<file path="src/rtl/dr_file.sv">
// Bank of DEPTH data registers with in-place load/inc/dec/shift/rotate ops,
// two registered read ports with write-first bypass, carry/zero flags and a clear-all sweep.
module dr_file #(
    parameter int WIDTH = 8,
    parameter int DEPTH = 4,
    parameter int AW    = 2
) (
    input  logic             clk,
    input  logic             rst,
    input  logic             we,
    input  logic [2:0]       op,
    input  logic [AW-1:0]    waddr,
    input  logic [WIDTH-1:0] wdata,
    input  logic             cin,
    input  logic [AW-1:0]    raddr_a,
    input  logic [AW-1:0]    raddr_b,
    output logic [WIDTH-1:0] rdata_a,
    output logic [WIDTH-1:0] rdata_b,
    output logic             carry,
    output logic             zero,
    output logic             busy,
    output logic             err
);
    localparam logic [2:0] OP_LOAD = 3'd0;
    localparam logic [2:0] OP_INC  = 3'd1;
    localparam logic [2:0] OP_DEC  = 3'd2;
    localparam logic [2:0] OP_SHL  = 3'd3;
    localparam logic [2:0] OP_SHR  = 3'd4;
    localparam logic [2:0] OP_ROL  = 3'd5;
    localparam logic [2:0] OP_ROR  = 3'd6;
    localparam logic [2:0] OP_CLR  = 3'd7;

    typedef enum logic {IDLE, SWEEP} state_t;

    state_t           state_q;
    logic [AW-1:0]    idx_q;
    logic             busy_q, err_q, carry_q, zero_q;
    logic [WIDTH-1:0] rdata_a_q, rdata_b_q;
    logic [WIDTH-1:0] regs_q [DEPTH];
    logic [WIDTH-1:0] regs_d [DEPTH];
    logic [WIDTH-1:0] rdata_a_d, rdata_b_d;

    logic [WIDTH-1:0] cur, res;
    logic             res_c, in_range, is_clr, accept, start, reject, last;

    always_comb begin
        cur = '0;
        for (int i = 0; i < DEPTH; i++)
            if (int'(waddr) == i) cur = regs_q[i];

        in_range = int'(waddr) < DEPTH;
        is_clr   = (op == OP_CLR);
        accept   = we && (state_q == IDLE) && !is_clr && in_range;
        start    = we && (state_q == IDLE) && is_clr;
        reject   = we && ((state_q == SWEEP) || (!is_clr && !in_range));
        last     = int'(idx_q) == DEPTH - 1;

        res   = cur;
        res_c = 1'b0;
        case (op)
            OP_LOAD: begin res = wdata; res_c = 1'b0; end
            OP_INC:  {res_c, res} = {1'b0, cur} + (WIDTH+1)'(1);
            OP_DEC:  begin res = cur - WIDTH'(1); res_c = (cur == '0); end
            OP_SHL:  begin res = {cur[WIDTH-2:0], cin}; res_c = cur[WIDTH-1]; end
            OP_SHR:  begin res = {cin, cur[WIDTH-1:1]}; res_c = cur[0]; end
            OP_ROL:  begin res = {cur[WIDTH-2:0], cur[WIDTH-1]}; res_c = cur[WIDTH-1]; end
            OP_ROR:  begin res = {cur[0], cur[WIDTH-1:1]}; res_c = cur[0]; end
            default: begin res = cur; res_c = 1'b0; end
        endcase

        regs_d = regs_q;
        for (int i = 0; i < DEPTH; i++) begin
            if (accept && int'(waddr) == i) regs_d[i] = res;
            if (state_q == SWEEP && int'(idx_q) == i) regs_d[i] = '0;
        end

        // Reading from next-state values gives write-first bypass for free.
        rdata_a_d = '0;
        rdata_b_d = '0;
        for (int i = 0; i < DEPTH; i++) begin
            if (int'(raddr_a) == i) rdata_a_d = regs_d[i];
            if (int'(raddr_b) == i) rdata_b_d = regs_d[i];
        end
    end

    always_ff @(posedge clk) begin
        if (rst) begin
            for (int i = 0; i < DEPTH; i++) regs_q[i] <= '0;
            rdata_a_q <= '0;
            rdata_b_q <= '0;
            carry_q   <= 1'b0;
            zero_q    <= 1'b1;
            busy_q    <= 1'b0;
            err_q     <= 1'b0;
            idx_q     <= '0;
            state_q   <= IDLE;
        end else begin
            regs_q    <= regs_d;
            rdata_a_q <= rdata_a_d;
            rdata_b_q <= rdata_b_d;
            err_q     <= reject;
            case (state_q)
                IDLE: begin
                    if (start) begin
                        state_q <= SWEEP;
                        idx_q   <= '0;
                        busy_q  <= 1'b1;
                    end
                    if (accept) begin
                        carry_q <= res_c;
                        zero_q  <= (res == '0);
                    end
                end
                SWEEP: begin
                    idx_q <= idx_q + AW'(1);
                    if (last) begin
                        state_q <= IDLE;
                        busy_q  <= 1'b0;
                        carry_q <= 1'b0;
                        zero_q  <= 1'b1;
                    end
                end
                default: state_q <= IDLE;
            endcase
        end
    end

    assign rdata_a = rdata_a_q;
    assign rdata_b = rdata_b_q;
    assign carry   = carry_q;
    assign zero    = zero_q;
    assign busy    = busy_q;
    assign err     = err_q;
endmodule

</file>
<file path="config.mk">
export PLATFORM = asap7
export DESIGN_NAME = dr_file
export DESIGN_NICKNAME = d
export VERILOG_FILES = /design/src/rtl/dr_file.sv
export SDC_FILE = /design/constraint.sdc
export NUM_CORES = 1
export LEC_CHECK = 0
export BUFFER_PORTS_ARGS = -buffer_cell BUFx2_ASAP7_75t_R
export CAP_MARGIN = 20
export CORE_MARGIN = 3
export CORE_UTILIZATION = 25
export CORNER = BC
export CTS_CLUSTER_SIZE = 16
export DETAILED_ROUTE_END_ITERATION = 7
export SLEW_MARGIN = 40
export SYNTH_ARGS = -nofsm -noshare
export SYNTH_HDL_FRONTEND = slang
export SYNTH_SLANG_ARGS = --single-unit
</file>
<file path="constraint.sdc">
# times in ps, capacitances in fF
create_clock -name clk -period 340 [get_ports clk]
set_clock_uncertainty 20 [all_clocks]
set_input_delay 68 -clock clk [delete_from_list [all_inputs] [get_ports clk]]
set_output_delay 68 -clock clk [all_outputs]
set_load 0.5 [all_outputs]
</file>
[Yosys cells after proc, flatten, opt, wreduce, memory -nomap -nowiden]
Cells that the tools add are included.
Storage, ports and cells
  output and inout port bits: 20
  register bits after elaboration: 55
  logic and storage cells: 97
Cells by class
  reductions and logical operators: 24
  $add $sub $neg: 3
  bitwise gates (word level): 1
  multiplexer cells: 35
  equality and inequality tests: 22
Operators by type and width (count)
  $mux 8: 20
  $pmux 8 s7: 1
  $eq 2x2->1 const B: 8
  $logic_not 8->1: 2
  $eq 3x3->1 const B: 4
  $logic_and 1x1->1: 12
  $add 8x1->9 const B: 1
  $eq 2x1->1 const B: 4
  $logic_not 2->1: 4
  $pmux 1 s2: 4
  $sub 8x1->8 const B: 1
  $mux 1: 7
  $eq 3x2->1 const B: 2
  $ne 2x2->1 const B: 2
  $pmux 1 s4: 1
  $pmux 2 s2: 1
  $reduce_and 2->1: 2
  $reduce_or 2->1: 2
  $eq 3x1->1 const B: 1
  $logic_not 3->1: 1
  $add 2x1->2 const B: 1
  $mux 2: 1
  $ne 2x1->1 const B: 1
  $logic_not 1->1: 1
  $not 1->1: 1

[Longest topological paths before layout]
Gate-level depths: netlist of the first run.
  depth after elaboration: 13
  depth in mapped cells: 11
  gate-level depth less buffers: 9

[Worst setup path after synthesis of the first run]
OpenSTA, ideal clock, no wires.
  path kind: input -> register
  from: in waddr[0]
  to: reg rdata_a_q[6] (netlist: rdata_a[6])
  cell stages on the path: 10
  buffers on the path: 2
  slack: 0.6 ps
  required time: 310.0 ps
  arrival time: 309.3 ps
  library setup time: 10.0 ps
  cells stage by stage: BUFx2 BUFx3 AOI211x1 OR4x1 OR4x2 OA21x2 OA21x2 AO22x2 AO221x1 AO222x2
Between the ends
  cells in the longest elaborated chain, start to end: 13
Ends and longest elaborated chain
  from (decl): RTL line 12  | input logic [AW-1:0] waddr,
  $logic_not 2->1: RTL line 49, 73
  $mux 8 (4 in a row): RTL line 49  | if (int'(waddr) == i) cur = regs_q[i];
  $sub 8x1->8 / $add 8x1->9 (equally long branches): RTL line 63, 62
  $pmux 8 s7: RTL line 60  | case (op)
  $mux 8: RTL line 73  | if (accept && int'(waddr) == i) regs_d[i] = res;
  $mux 8: RTL line 74  | if (state_q == SWEEP && int'(idx_q) == i) regs_d[i] = '0;
  $mux 8 (3 in a row): RTL line 81  | if (int'(raddr_a) == i) rdata_a_d = regs_d[i];
  $mux 8 *: RTL line 81
  to (signal assigned): RTL line 99  | rdata_a_q <= rdata_a_d;
  to (decl): RTL line 38  | logic [WIDTH-1:0] rdata_a_q, rdata_b_q;
Mark *: on every way between the ends. The rest lies on a longest branch, timed or not.
A chain may end at the register's enable or synchronous reset.

[Final worst setup path of the first run]
  from: in waddr[1]
  to: reg zero_q (netlist: zero)
Between the ends
  cells in the longest elaborated chain, start to end: 10
Ends and longest elaborated chain
  $logic_not 2->1: RTL line 49
  $mux 8 (3 in a row): RTL line 49
  $mux 8 *: RTL line 49
  $sub 8x1->8 / $add 8x1->9 (equally long branches): RTL line 63, 62
  $pmux 8 s7 *: RTL line 60
  $logic_not 8->1 *: RTL line 111  | zero_q <= (res == '0);
  $mux 1 *: RTL line 109  | if (accept) begin
  $pmux 1 s2 *: RTL line 102  | case (state_q)
  to (signal assigned): RTL line 111
  to (decl): RTL line 37  | logic busy_q, err_q, carry_q, zero_q;
Mark *: on every way between the ends. The rest lies on a longest branch, timed or not. The select of a mux whose other input is x is not followed.

==> results of run 1 <==
[flip-flops by register name (all words and copies together), names as in the netlist]
name and flops:
rdata_a 8, rdata_b 8, carry 1, regs_q 32, state_q 1, err 1
zero 1, idx_q 2, busy 1
[cell usage in the layout, fill, tap and decap left out, types with 4 or more instances in the layout]
cell type	instances
OA31x2	5
AO222x2	6
AO32x1	14
OR2x2	8
AOI21x1	4
BUFx3	59
OA211x2	26
BUFx2	40
OA22x2	7
OAI21x1	7
OR3x1	26
AND3x1	28
AO21x1	34
NOR2x1	22
AND4x1	9
OA21x2	27
DFFHQNx1	55
AO221x1	9
BUFx6f	8
INVx1	56
AND2x2	66
AO31x2	7
AO22x1	12
BUFx4	5
OR4x1	6
NAND2x1	33
AOI211x1	12
AO211x2	12
[worst min-delay path by stage]
stage | startpoint | endpoint | cells after the start
global route | we | err | 2
global placement | zero | zero | 2
finish | we | err | 2
floorplan | zero | zero | 2
CTS | we | err | 2
detailed placement | zero | zero | 2
[per-stage QoR]
step	setup WS, ps	hold slack [ps]	cell area (um2)	instances
floorplan	0.6347	26.63	66.18	544
global placement	-20.62	30.87	76.27	738
detailed placement	-20.69	30.66	76.27	738
CTS	31.22	16.96	77.29	745
global route	23.45	17.76	77.29	745
finish	27.17	17.11	77.29	745
[critical path, stage by stage]
cell      delay [ps]
BUFx2             19
BUFx6f            18
AND2x2            18
AOI211x1          10
BUFx3             19
OA21x2            19
OR3x1             20
OA211x2           28
OR2x2             19
OR5x1             34
OR5x1             36
NAND3x1           14
[report_power, final]
part,leakage [nW],internal [mW],switching (mW)
clock,0.886,0.0764,0.0818
sequential,9.00,0.258,0.00863
combinational,39.9,0.119,0.121
total,49.8,0.453,0.212
[layer usage]
metal	up-vias	share of wire, %	track usage [%]
M3	372	44	8.024
M2	3053	42	11.08
M5	0	2.0	0.8176
M7	-	0	0
M6	0	0	0
M1	2161	-	-
M4	41	11	1.308
[cell families (layout without fill, tap and decap cells)]
family,after synthesis,after routing,synth area share (%)
AND/OR/NAND/NOR,203,203,27.45
XOR/XNOR,4,4,0.9694
flip-flops,55,55,24.23
AO/OA/AOI/OAI,193,193,39.48
buffers and inverters,89,172,7.865
[cell type report]
type | count | area (um2) | share of cell area [%]
Sequential cell | 55 | 16.04 | 20.75
Multi-Input combinational cell | 400 | 44.94 | 58.14
Clock inverter | 1 | 0.07290 | 0.09432
Timing Repair Buffer | 107 | 9.244 | 11.96
Tap cell | 118 | 3.441 | 4.452
Inverter | 58 | 2.610 | 3.377
Clock buffer | 6 | 0.9477 | 1.226
==> reports/results.ini, run 1 <==
[outcome]
status = finished clean

[pwr]
total_power_mw = 0.6651
p_per_area_mw_per_mm2 = 8605
irDropWorstVdd_v = 0.003808
power.leakage_nw = 49.81

[route]
m2_length_um = 806
ant_nets = 0
routed_via_density = 7.553
wl_per_cell_um = 2.549
drt-initial-drc-count = 117
dr.pass1.iters = 4
drcViolationCount = 0
wl_um = 1899
num_vias = 5627
route.m3.wl_um = 840
wl_m4_um = 213

[clock_network]
cts_made_buffers = 5
clk_pin_slew_ps = 23
cts_num_sinks = 55
clock_path_buffers = 2
cts_hold_buffers = 0
cts_root_buf = BUFx4
post-cts-setup-buffers = 0
ctsResizeCount = 0
htreeDepth = 2
clk_latency_ps = 46
cts_tree = built

[min_path]
hold_path_class = in -> reg

[critical_path]
cp-end-kind = register
required_ps = 354
reg2reg_to = zero
worstPathArrival_ps = 327
rr_worst_depth = 10
worstSetupPathType = in -> reg
rrSetupSlack_ps = 43
critPathMaxFanout = 10
endpoint = zero
critPathLaunch = waddr[1]
r2r-start = regs_q[3]
start_kind = primary input

[synthesis]
synthTopCellsByArea = DFFHQNx1 24%, AND2x2 8.7%, OA211x2 4.6%
ys_top_cells_by_count = 66 x AND2x2, 56 x INVx1, 55 x DFFHQNx1, 34 x AO21x1, 33 x NAND2x1
async_flop_share_pct = 0
synth_top_cell_area_share_pct = 24.23
ys_types = 44
synth_area_um2 = 66.18
yosysMostFrequentCell = AND2x2
syn_nets = 565
avgSynthCellArea_um2 = 0.1217
synth_cells = 544
ys_ff_latch = 55
synth_ff_type = DFFHQNx1
synth_seq_area_share_pct = 24.23
ys_warn_count = 1
synth_top_area_cell = DFFHQNx1

[sta]
max_freq_mhz = 3197
fin_crit_ps = 312.8
tns_ps = 0
tightest_slew_ps = 115.3
slew_viol_final = 0
fin_crit_sh_pct = 92.01
rsz0062_at_grt = no
setup-violations-final = 0
timing.final.hold_violations = 0
slew_headroom_pct = 63.97

[final_layout]
drive_above_1_share_pct = 46.25
diodes = 0
n_fill_cell = 1151
area_growth_pct = 16.79
nNetsFinal = 648
finish.utilization_pct = 29.95

[floorplanning]
pin_count = 41
die-area_um2 = 496.0
placementRows = 59
start_util_pct = 25.64
die_h_um = 22.27
die_w_um = 22.27
core_area_um2 = 258.1

[global_route]
first_global_vias = 4998
grt_first_pass_wirelength_um = 2814
track_usage_pct = 4.385
overflow = 0
grt_max_degree = 23

[place]
io_buffers = 40
hpwlAfterDp_um = 1530
gp_congestion = 0.6020

[job]
maxCapViolations = 0

Note: power is estimated with default switching activity, not from simulation.
==> run 2: changes to the inputs <==
Settings changed: PLACE_DENSITY_LB_ADDON set to 0.3.
==> run 2 against run 1 <==
Effect of this change: flip-flop and latch count unchanged; utilization decreased by 0.15 points; first-iteration DRC count increased by 60%; setup slack got worse by 5.4 ps; via count increased by 2.2%; critical path type unchanged; critical path depth decreased by 1; highest routed layer unchanged; clock power about the same; non-clock buffer count decreased by 3; maximum frequency decreased by 1.7%; die area unchanged; cell area decreased by 0.49%; combinational power about the same.
==> reports/results.ini, run 2 (same netlist as run 1, synthesis figures left out) <==
[outcome]
status = finished clean

[sta]
fin_crit_sh_pct = 93.58
slew_viol_final = 0
fin_crit_ps = 318.2
timing.final.hold_violations = 0
rsz0062_at_grt = no
holdWs_ps = 16.85
slew_headroom_pct = 77.40
max_freq_mhz = 3143
setup-violations-final = 0
tightest_slew_ps = 72.31

[clock_network]
ctsResizeCount = 0
clk_pin_slew_ps = 22
cts_root_buf = BUFx4
post-cts-setup-buffers = 0
clk_latency_ps = 45
cts_num_sinks = 55
cts_made_buffers = 5
cts_tree = built
clock_path_buffers = 2
cts_hold_buffers = 0
htreeDepth = 2

[place]
gp_congestion = 0.5850
dp.cells = 735
io_buffers = 40
hpwlAfterDp_um = 1610

[route]
drcViolationCount = 0
dr.pass1.iters = 4
wl_um = 1967
routed_via_density = 7.752
ant_nets = 0
drt-initial-drc-count = 187
wl_per_cell_um = 2.651
num_vias = 5752

[job]
maxCapViolations = 0

[global_route]
overflow = 0
grt_first_pass_wirelength_um = 2932
grt_max_degree = 18
track_usage_pct = 4.556
first_global_vias = 5085

[final_layout]
area_growth_pct = 16.21
nNetsFinal = 645
fin_cells = 742
layout.cells.most_common_list = 66 x AND2x2, 58 x BUFx3, 56 x INVx1, 55 x DFFHQNx1, 40 x BUFx2
diodes = 0
regMostFlops = regs_q
final_common_cell = AND2x2
largest_reg_flops = 32
drive_above_1_share_pct = 45.99
n_fill_cell = 1167

[floorplanning]
core_area_um2 = 258.1
die_w_um = 22.27
start_util_pct = 25.64
placementRows = 59
die-area_um2 = 496.0
die_h_um = 22.27
pin_count = 41

[critical_path]
cp-end-kind = register
worstSetupPathType = in -> reg
required_ps = 354
critPathMaxFanout = 13
start_kind = primary input
rrSetupSlack_ps = 39
worstPathArrival_ps = 332

[min_path]
hold_path_class = in -> reg

[pwr]
irDropWorstVdd_v = 0.002431
p_per_area_mw_per_mm2 = 8588
power.leakage_nw = 49.37

-- run 2: cell types whose count changed in the layout (fill, tap and decap cells not counted) --
cell,before,now
BUFx6f,8,6
BUFx3,59,58
-- run 2: cell type report --
type	instances	area, um2	share of cell area (%)
flip-flops and latches	55	16.04	20.85
multi-input cells	400	44.94	58.43
clock buffers	6	0.9477	1.232
repair buffers	104	8.865	11.53
inverters	58	2.610	3.393
clock inverters	1	0.07290	0.09479
well taps	118	3.441	4.474
-- run 2: stage by stage --
stage               power, mW  instance area (um2)  setup WS (ps)  utilization [%]  setup TNS [ps]
floorplan              0.4518                66.18         0.6347                -               0
finish                 0.6605                76.91          21.82            29.80               0
global placement       0.5117                75.89         -24.34            29.41          -222.4
global route           0.6795                76.91          18.64            29.80               0
detailed placement     0.5121                75.89         -24.40            29.41          -209.4
CTS                    0.6617                76.91          29.29            29.80               0
-- run 2: final timing paths --
kind                   from  endpoint  cells after the start
setup / recovery   waddr[1]      zero                     11
hold / removal           we       err                      2
setup reg to reg  regs_q[3]      zero                     10
hold reg to reg        zero      zero                      2
-- run 2: power breakdown --
part           switching (mW)  internal (mW)  total [mW]
registers             0.00873          0.258       0.267
clock network          0.0799         0.0763       0.156
logic                   0.122          0.115       0.237
-- run 2: critical path, stage by stage --
cell and delay, ps:
BUFx2 17, BUFx6f 18, AND2x2 19, AOI211x1 10, OR4x1 41, OR4x1 33, AO31x2 17, AO21x1 31
AND2x2 25, OR5x1 31, NAND3x1 14
-- run 2: per-layer routing --
layer | GRT usage [%] | vias to the layer above | wire length [um]
M1 | - | 2155 | -
M2 | 10.92 | 3170 | 822
M3 | 8.772 | 396 | 899
M4 | 1.677 | 31 | 216
M5 | 0.6289 | 0 | 28
M6 | 0 | 0 | 0
M7 | 0 | - | 0
